==> src/rtl/pocket_pkg.sv <==
// pocket_pkg: shared state type, key indices and defaults for the pocket LED board sequencer
package pocket_pkg;
  typedef enum logic [1:0] {MENU, LAUNCH, RUN, EXIT} state_t;
  localparam int KEY_SEL = 0;
  localparam int KEY_NEXT = 1;
  localparam int KEY_PREV = 2;
  localparam int KEY_ABORT = 8;
  localparam int N_APP_DEFAULT = 8;
endpackage

==> src/rtl/key_debounce.sv <==
// key_debounce: 2-flop synchronizer, stable-count debouncer and registered rise pulse
module key_debounce #(
  parameter int DEB_CYCLES = 50000,
  parameter int DEB_W = 16
) (
  input  logic clk,
  input  logic rst_n,
  input  logic raw,
  output logic pulse
);
  logic [1:0] sync;
  logic level, level_q;
  logic [DEB_W-1:0] cnt;
  always_ff @(posedge clk)
    if (!rst_n) begin
      sync <= '0;
      level <= 1'b0;
      level_q <= 1'b0;
      cnt <= '0;
      pulse <= 1'b0;
    end else begin
      sync <= {sync[0], raw};
      level_q <= level;
      pulse <= level & ~level_q;
      if (sync[1] == level) cnt <= '0;
      else if (cnt == DEB_W'(DEB_CYCLES - 1)) begin
        level <= sync[1];
        cnt <= '0;
      end else cnt <= cnt + 1'b1;
    end
endmodule

==> src/rtl/menu_sequencer.sv <==
// menu_sequencer: browses a cursor over sub-applications and runs the selected one via active-low one-hot enable
module menu_sequencer
  import pocket_pkg::*;
#(
  parameter int N_APP = N_APP_DEFAULT,
  parameter int DEB_CYCLES = 50000,
  parameter int DEB_W = 16
) (
  input  logic                     clk,
  input  logic                     rst_n,
  input  logic [8:0]               keys,
  input  logic [N_APP-1:0]         en_back,
  output logic [N_APP-1:0]         en_sub,
  output logic [$clog2(N_APP)-1:0] cursor,
  output logic                     in_menu
);
  localparam int CW = $clog2(N_APP);
  state_t state, state_n;
  logic [CW-1:0] active, active_n, cursor_n;
  logic [N_APP-1:0] en_q;
  logic [3:0] raw, p;
  logic done;
  logic unused_keys;
  assign unused_keys = ^keys[7:3];
  assign raw = {keys[KEY_ABORT], keys[KEY_PREV], keys[KEY_NEXT], keys[KEY_SEL]};
  for (genvar i = 0; i < 4; i++) begin : g_key
    key_debounce #(.DEB_CYCLES(DEB_CYCLES), .DEB_W(DEB_W)) u_deb (
      .clk(clk), .rst_n(rst_n), .raw(raw[i]), .pulse(p[i])
    );
  end
  always_comb begin
    done = p[3] | (en_back[active] & ~en_q[active]);
    state_n = state == MENU ? (p[0] ? LAUNCH : MENU) :
              state == LAUNCH ? RUN :
              state == RUN ? (done ? EXIT : RUN) : MENU;
    active_n = (state == MENU && p[0]) ? cursor : active;
    cursor_n = (state != MENU || p[0] || p[1] == p[2]) ? cursor :
               p[1] ? cursor + 1'b1 : cursor - 1'b1;
  end
  // en_q samples every cycle, so a done level already high at LAUNCH never looks like a new edge
  always_ff @(posedge clk)
    if (!rst_n) begin
      state <= MENU;
      active <= '0;
      cursor <= '0;
      en_q <= '0;
      en_sub <= '1;
      in_menu <= 1'b1;
    end else begin
      state <= state_n;
      active <= active_n;
      cursor <= cursor_n;
      en_q <= en_back;
      en_sub <= state_n == RUN ? ~(N_APP'(1) << active_n) : '1;
      in_menu <= state_n == MENU;
    end
endmodule

==> config.mk <==
export PLATFORM = ihp-sg13g2
export DESIGN_NAME = menu_sequencer
export DESIGN_NICKNAME = d
export VERILOG_FILES = /design/src/rtl/pocket_pkg.sv /design/src/rtl/key_debounce.sv /design/src/rtl/menu_sequencer.sv
export SDC_FILE = /design/constraint.sdc
export NUM_CORES = 1
export LEC_CHECK = 0
export ABC_AREA = 1
export ABC_CLOCK_PERIOD_IN_PS = 1400
export BUFFER_PORTS_ARGS = -buffer_cell sg13g2_buf_4
export CAP_MARGIN = 20
export CORE_MARGIN = 30
export CORE_UTILIZATION = 53
export CTS_CLUSTER_DIAMETER = 60
export CTS_CLUSTER_SIZE = 5
export DETAILED_ROUTE_END_ITERATION = 16
export MAX_ROUTING_LAYER = Metal4
export PLACE_DENSITY = 0.73
export SLEW_MARGIN = 10
export SYNTH_ARGS = -nofsm -noshare
export SYNTH_HDL_FRONTEND = slang
export SYNTH_SLANG_ARGS = --single-unit
==> constraint.sdc <==
create_clock -name clk -period 1.4 [get_ports clk]
set_input_delay 0.28 -clock clk [delete_from_list [all_inputs] [get_ports clk]]
set_output_delay 0.28 -clock clk [all_outputs]
set_load 0.05 [all_outputs]
==> results of run 1 <==
==> Yosys cell counts, drive strengths merged, types with 3 or more instances <==
library cell,n,area [µm²]
inv,77,419.1
nor4,4,43.55
o21ai,12,108.9
and2,3,27.22
nor2b,17,179.6
nand2,67,511.7
dfrbpq,109,5340
nand3,18,163.3
a21oi,9,81.65
nand3b,11,139.7
nor2,93,689.5
nand4,6,65.32
xnor2,5,72.58
nor3,69,669.5
buf,9,65.32
==> final timing paths <==
kind	startpoint	slack, ps	endpoint
max	g_key[0].u_deb.cnt[1]	30	g_key[0].u_deb.cnt[14]
min	keys[8]	80	g_key[3].u_deb.sync[0]
max reg2reg	g_key[0].u_deb.cnt[1]	30	g_key[0].u_deb.cnt[14]
min reg2reg	g_key[3].u_deb.level_q	230	g_key[3].u_deb.pulse
==> cells by family after synthesis <==
group                     count (synthesis)  share of synthesized area
buffers and inverters                    86                    0.05588
xor gates and xnor gates                  7                    0.01172
and+or+nand+nor                         292                     0.2924
other                                     1                  0.0008372
AOI/OAI and AO/OA                        22                    0.02323
DFF                                     109                     0.6160
==> metrics by stage <==
stage	TNS [ps]	cell area, µm²	instances	hold slack [ps]
final	0	10600	709	82.23
after global routing	-273.0	10600	709	40.73
after CTS	0	10400	693	64.97
after detailed placement	-2.448	9970	671	221.7
after global placement	0	9970	671	222.6
after floorplan	0	9453	625	219.0
==> power by group through the flow <==
stage / combinational (W) / clock [W] / sequential, W
6_report: 0.000104 / 0.00157 / 0.00420
5_1_grt: 0.000121 / 0.00172 / 0.00420
4_1_cts: 0.0000974 / 0.00162 / 0.00420
3_5_place_dp: 0.0000972 / 0 / 0.00425
3_3_place_gp: 0.0000949 / 0 / 0.00425
2_1_floorplan: 0.0000633 / 0 / 0.00424
==> cell usage in the layout (no fill, tap or decap) <==
cell,synthesis,layout
a21oi_1,9,9
a22oi_1,1,1
and2_1,3,3
and3_1,1,1
buf_1,9,45
buf_2,0,3
buf_4,0,26
buf_8,0,16
dfrbpq_1,109,101
dfrbpq_2,0,8
inv_1,77,80
nand2_1,60,52
nand2_2,7,15
nand2b_1,1,1
nand2b_2,1,1
nand3_1,18,18
nand3b_1,11,11
nand4_1,6,6
nor2_1,89,85
nor2_2,4,8
nor2b_1,10,8
nor2b_2,7,9
nor3_1,63,60
nor3_2,6,9
nor4_1,4,4
o21ai_1,12,12
or2_1,1,1
tiehi,1,109
xnor2_1,5,5
xor2_1,2,2
==> layout make-up <==
| type | count | share of cell area |
|---|---|---|
| sequential | 109 | 0.5051 |
| timing repair buffer | 73 | 0.06761 |
| tie | 109 | 0.07463 |
| inverter | 77 | 0.03954 |
| clock buffer | 17 | 0.03697 |
| multi-input combinational | 321 | 0.2746 |
| clock inverter | 3 | 0.001541 |
==> flip-flops by register name, indices dropped and copies added, names as in the netlist <==
name / cells
in_menu: 1
g_key.u_deb.level: 4
g_key.u_deb.level_q: 4
en_q: 8
en_sub: 8
active: 3
state: 2
g_key.u_deb.sync: 8
cursor: 3
g_key.u_deb.cnt: 64
g_key.u_deb.pulse: 4
==> routing by layer <==
metal   vias to the layer above  wire (µm)  GRT usage  share of wire
Metal5                        -          0          -              0
Metal4                        0        193          0          0.016
Metal3                       45       4626    0.06673           0.38
Metal2                     1435       7433     0.1286           0.61
Metal1                     2010          -          -              -
==> worst max-delay path, stage by stage (launching register included) <==
cell and delay (ps):
dfrbpq_2 190, nand2_2 60, nor2b_2 80, nand2_2 70, nor2b_2 60, nand2_2 60, nor2_2 80, nand2_2 70
nor2_2 70, nand3_1 110, nor3_2 150, and2_1 150, buf_1 80, nor2_1 30
==> repair_timing <==
item / 4_1_cts / 5_1_grt
setup buffers: 2 / 16
resized for setup: 1 / 25
endpoints found under the setup margin: 2 / 21
pin swaps: 1 / 16
==> flow_summary.toml, run 1 <==
[hold_path]
worstHoldPathType = "in -> reg"
hold_depth = 3

[cells_and_area]
nFillCells = 785
n_antenna_cell = 0
seq_area_um2 = 5354
drive_above_1_share = 0.1340
multi_input_area_um2 = 2910
synthToLayoutAreaGrowth_pct = 22.27
fin_nets = 727
fin_util = 0.6680

[place]
dpl.hpwl_um = 9352
gp_congestion = 0.6090
post-place-ws_ps = -2.448
portBuffers = 25

[power]
p_per_area_nw_per_um2 = 554.2
pwr-share-seq = 0.715
netSwitchingPower_w = 0.0007736
sw_frac_of_total = 0.1317
power_leakage_nw = 374.5
p_int_w = 0.005100
pwr-share-clk = 0.267
p_comb_frac = 0.018
peakVddDrop_v = 0.009853
total_power_w = 0.005874

[grt]
grt_pass1_vias = 3479
grt_first_pass_wirelength_um = 20130
antenna_found_initial = 0
grt_util_all_layers = 0.06525
overflow = 0
grt_max_degree = 17

[synth]
synthCells = 517
syn_area_per_cell_um2 = 16.77
synth-seq-cells = 109
synthesis.area_um2 = 8669
synth-seq-area-share = 0.6160
synth_ff_type = "dfrbpq_1"
yosysUniqueCellTypes = 26
ys_warn_count = 1

[clock_network]
htree_levels = 4
cts_tree = "done"
clock_latency_ps = 340
cts_made_buffers = 17
path_clk_slew_ps = 40
clock_path_buffers = 2
ctsHoldBuffers = 0
clock_sinks = 109
cts-root-buf = "buf_4"

[die]
start_util = 0.5464
die_height_um = 187.9
die_area_um2 = 35300
rows = 33
fp.dieW_um = 187.9
core_um2 = 15870
io_pins = 31
n_tap_cell = 0

[flow_run]
cap_violations = 0

[routing]
wl_per_cell_um = 17.28
drt_pass1_iterations = 4
vias_per_cell = 4.922
antenna_left = 0
drcViolationCount = 0
routed_wl_um = 12250
num_vias = 3490
drtIter0Drc = 99

[sta]
drv_fanout = 1
report.final.slew_viol_count = 0
max_slew_margin = 0.9120
period_needed_ps = 1375
fmax_mhz = 727.5
grt_setup_unrepaired = "true"
finalSetupViolCount = 0
hold_viol = 0
fin_ws_ps = 25.44
skew_ps = 3.072
fin_crit_sh = 0.9818
tightest_slew_ps = 220.5

[worst_setup_path]
reg2reg_depth = 13
critPathRequiredTime_ps = 1630
cp-end-kind = "flip-flop"
cp_max_fo = 4
worstPathArrival_ps = 1600
start_kind = "flip-flop"
crit_type = "reg -> reg"

[status]
outcome = "finished with violations"
violations = "fanout limit"
No activity file was read; power rests on OpenSTA's default activity.
==> inputs of run 2 (changes only) <==
CELL_PAD_IN_SITES_DETAIL_PLACEMENT = 0   (was not set)
CELL_PAD_IN_SITES_GLOBAL_PLACEMENT = 2   (was not set)
CORE_UTILIZATION = 36   (was 53)
PLACE_DENSITY = 0.72   (was 0.73)
==> run 2 against run 1 <==
Against the previous run:
- design area rose by 3.5%
- sequential share of layout area fell by 1.7 points
- sequential power barely moved
- largest power group unchanged
- the run still ends with fanout limit unresolved
- combinational power barely moved
==> flow_summary.toml, run 2 (synthesized netlist as in run 1, its figures left out) <==
[status]
outcome = "finished with violations"
violations = "fanout limit"

[cells_and_area]
fin_util = 0.4693
drive_above_1_share = 0.1326
n_antenna_cell = 0
final_common_cell = "tiehi"
synthToLayoutAreaGrowth_pct = 26.52
largest_register_ffs = 64
fin_nets = 727
top_register = "g_key.u_deb.cnt"
final_cell_mix = "tiehi, dfrbpq_1, nor2_1"

[worst_setup_path]
crit_type = "reg -> reg"
cpMostUsedCell = "nor3_2"
cp_max_fo = 4
cp-end-kind = "flip-flop"
crit_path_max_incr_delay_ps = 200
path_cells = "nand2_2 -> nor3_2 -> nand4_1 -> nor3_2 -> nand4_1 -> nor3_2 -> nand2_2 -> nand2b_2 -> nor2b_2"
critPathSlowestCell = "dfrbpq_2"
worstPathArrival_ps = 1550
critPathRequiredTime_ps = 1580
start_kind = "flip-flop"

[die]
io_pins = 31
core_um2 = 23370
start_util = 0.3710
die_area_um2 = 46300
n_tap_cell = 0
rows = 40
fp.dieW_um = 215.2
die_height_um = 215.2

[flow_run]
cap_violations = 0

[grt]
grt_first_pass_wirelength_um = 19340
grt_util_all_layers = 0.04934
overflow = 0
grt_pass1_vias = 3553
antenna_found_initial = 0
grt_max_degree = 17

[power]
p_per_area_nw_per_um2 = 627.1
power_leakage_nw = 816.6
peakVddDrop_v = 0.005876

[hold_path]
worstHoldPathType = "in -> reg"

[sta]
grt_setup_unrepaired = "true"
report.final.slew_viol_count = 0
max_slew_margin = 0.8542
fmax_mhz = 732.0
fin_ws_ps = 33.92
fin_crit_sh = 0.9758
period_needed_ps = 1366
skew_ps = 4.756
tightest_slew_ps = 365.5
finalSetupViolCount = 0
setup_tns_ps = 0
hold_viol = 0
drv_fanout = 1

[routing]
wl_per_cell_um = 16.44
routed_wl_um = 11660
antenna_left = 0
drtIter0Drc = 92
vias_per_cell = 4.746
drcViolationCount = 0
metal4_length_um = 9
metal3_length_um = 4862
num_vias = 3365
drt_pass1_iterations = 4
wl_metal2_um = 6785

[clock_network]
cts_made_buffers = 17
cts_tree = "done"
path_clk_slew_ps = 30
htree_levels = 4
cts-root-buf = "buf_8"
clock_path_buffers = 2
clock_sinks = 109
clock_latency_ps = 300

[place]
gp_congestion = 0.5865
portBuffers = 25
post-place-ws_ps = -7.299
dpl.hpwl_um = 8996
==> run 2: changes by cell type in the layout (fill, tap and decap cells not counted) <==
| cell | change |
|---|---|
| buf_2 | +1 |
| buf_16 | +16 |
| buf_8 | -14 |
| dfrbpq_1 | +2 |
| nor2b_2 | -1 |
| nor2b_1 | +1 |
| dfrbpq_2 | -2 |
| buf_1 | -2 |
| buf_4 | -1 |
==> run 2: through the flow <==
step	total power, W	area, µm²	hold slack, ps	std cells
after detailed placement	0.004348	10050	226.8	679
after floorplan	0.004308	9453	219.0	625
after CTS	0.006959	10820	92.54	699
after global routing	0.007085	10970	97.86	709
after global placement	0.004347	10050	224.6	679
final	0.006878	10970	124.2	709
==> run 2: what timing repair did <==
action / in CTS / in global routing
cloned: 0 / 0
setup endpoints to repair: 1 / 15
resized for setup: 1 / 23
setup buffers: 0 / 10
pin swaps: 0 / 12
hold buffers: 0 / 0
==> run 2: final cells by class <==
cell class	count	area [µm²]
flip-flops and latches	109	5351
repair buffers	73	734.8
fillers	1419	12400
multi-input cells	321	2907
tie cells	109	791.1
clock buffers	17	749.3
clock inverters	3	16.33
inverters	77	419.1
==> run 2: where the power goes <==
group / internal (W) / total [W] / switching [W]
clock: 0.00172 / 0.00256 / 0.000847
combinational: 0.0000371 / 0.000105 / 0.0000676
sequential: 0.00420 / 0.00421 / 0.00000543
total: 0.00596 / 0.00688 / 0.000920
==> run 2: per-layer routing <==
layer / share of wire / GRT usage / up-vias
Metal4: 0.00077 / 0 / 0
Metal3: 0.42 / 0.05785 / 6
Metal2: 0.58 / 0.08786 / 1355
Metal1: - / - / 2004
Metal5: 0 / - / -
==> run 2: final timing paths <==
kind	start	end	slack, ps	depth (start not counted)
max	g_key[3].u_deb.cnt[0]	g_key[3].u_deb.cnt[15]	30	9
min	en_back[0]	en_q[0]	120	3
max reg2reg	g_key[3].u_deb.cnt[0]	g_key[3].u_deb.cnt[15]	30	9
min reg2reg	g_key[3].u_deb.level_q	g_key[3].u_deb.pulse	230	1
==> run 2: critical path, delay by kind of cell, from the launching register on <==
| kind | cells | cell delay (ps) |
|---|---|---|
| flip-flops | 1 | 200 |
| AND/OR/NAND/NOR | 9 | 1040 |
==> inputs of run 3 (changes only) <==
GPL_TIMING_DRIVEN = 0   (was not set)
==> run 3 against run 2 <==
Against the previous run:
- the flow still finishes with violations (fanout limit)
- combinational power hardly changed
- total power increased by 0.40%
- via count is 3.8% higher
- largest cell class unchanged
- highest routed layer unchanged
==> flow_summary.toml, run 3 (synthesized netlist as in run 1, its figures left out) <==
[place]
gp_congestion = 0.5859
dpl.hpwl_um = 9183
place_area_um2 = 9867
portBuffers = 25

[power]
power_leakage_nw = 803.6
total_power_w = 0.006906
p_per_area_nw_per_um2 = 615.9
peakVddDrop_v = 0.004989

[sta]
finalSetupViolCount = 0
skew_ps = 2.902
period_needed_ps = 1349
fmax_mhz = 741.2
hold_viol = 0
report.final.slew_viol_count = 0
max_slew_margin = 0.9118
tightest_slew_ps = 221.1
grt_setup_unrepaired = "true"
drv_fanout = 1
fin_crit_sh = 0.9637

[die]
die_area_um2 = 46300
io_pins = 31
start_util = 0.3710
die_height_um = 215.2
core_um2 = 23370
rows = 40
n_tap_cell = 0
fp.dieW_um = 215.2

[cells_and_area]
largest_register_ffs = 64
final_common_cell = "tiehi"
final_cell_area_um2 = 11210
top_register = "g_key.u_deb.cnt"
fin_nets = 753
n_antenna_cell = 0
synthToLayoutAreaGrowth_pct = 29.34
drive_above_1_share = 0.1510
final_cell_mix = "tiehi, dfrbpq_1, nor2_1"
fin_util = 0.4798

[routing]
drcViolationCount = 0
metal4_length_um = 41
metal3_length_um = 5058
drt_pass1_iterations = 4
antenna_left = 0
routed_wl_um = 12760
wl_per_cell_um = 17.37
num_vias = 3494
drtIter0Drc = 108
vias_per_cell = 4.754
wl_metal2_um = 7664

[worst_setup_path]
crit_type = "reg -> reg"
cp-end-kind = "flip-flop"
start_kind = "flip-flop"
worstPathArrival_ps = 1520
critPathRequiredTime_ps = 1570
cp_max_fo = 3

[grt]
grt_pass1_vias = 3650
grt_util_all_layers = 0.05242
grt_max_degree = 17
overflow = 0
grt_first_pass_wirelength_um = 20400
antenna_found_initial = 0

[clock_network]
clock_sinks = 109
clock_latency_ps = 300
cts_made_buffers = 17
cts_tree = "done"
clock_path_buffers = 2
htree_levels = 4
cts-root-buf = "buf_8"
path_clk_slew_ps = 30

[status]
violations = "fanout limit"
outcome = "finished with violations"

[flow_run]
cap_violations = 0

[hold_path]
worstHoldPathType = "in -> reg"
==> run 3: changes by cell type in the layout (fill, tap and decap cells not counted), sizes merged <==
cell	change
buf	+26
==> run 3: final timing paths <==
kind / start / to / slack [ps] / depth (start not counted)
worst min-delay path: en_back[1] / en_q[1] / 120 / 3
worst min register to register: g_key[2].u_deb.level_q / g_key[2].u_deb.pulse / 230 / 1
worst max register to register: g_key[2].u_deb.cnt[0] / g_key[2].u_deb.cnt[13] / 50 / 14
worst max-delay path: g_key[2].u_deb.cnt[0] / g_key[2].u_deb.cnt[13] / 50 / 14
==> run 3: power breakdown <==
group	total, W	internal, W	switching [W]
registers	0.00421	0.00420	0.00000569
logic	0.000107	0.0000376	0.0000695
clock network	0.00259	0.00172	0.000871
total	0.00691	0.00596	0.000946
==> run 3: layout make-up <==
cell class	count	area, µm²
Timing Repair Buffer	92	858.2
Tie cell	109	791.1
Inverter	77	424.6
Multi-Input combinational cell	321	2968
Sequential cell	109	5354
Fill cell	1406	12160
Buffer	7	50.80
Clock buffer	17	749.3
Clock inverter	3	16.33
==> run 3: per-stage QoR <==
stage	TNS [ps]	setup WS (ps)	hold slack, ps	std cells
floorplan	0	76.83	219.0	625
global placement	-937.6	-181.2	224.3	650
detailed placement	-4145	-203.1	227.3	657
CTS	-16.74	-14.78	95.98	706
global route	-413.8	-95.95	95.40	735
finish	0	50.78	121.8	735
==> run 3: timing repair <==
item                       4_1_cts  5_1_grt
setup buffers                   29       37
setup endpoints to repair       36       57
pin swaps                       16       36
hold buffers                     0        0
resized for setup               18       25
==> run 3: layer usage <==
layer | part of all wire | GRT usage
Metal5 | 0 | -
Metal4 | 0.0032 | 0
Metal3 | 0.40 | 0.05912
Metal2 | 0.60 | 0.09634
==> run 3: worst max-delay path, cell delays in order (launching register included) <==
cell      delay [ps]
dfrbpq_2         190
nand2_2           60
nor2b_2           70
nand2_2           70
nor2b_2           80
nand2_2           80
nor2_2           100
nand2_2           70
nor3_2           130
nand2_2           80
nor2b_2           90
nand2_2           60
inv_2             40
nor2_2            40
nor3_2            60
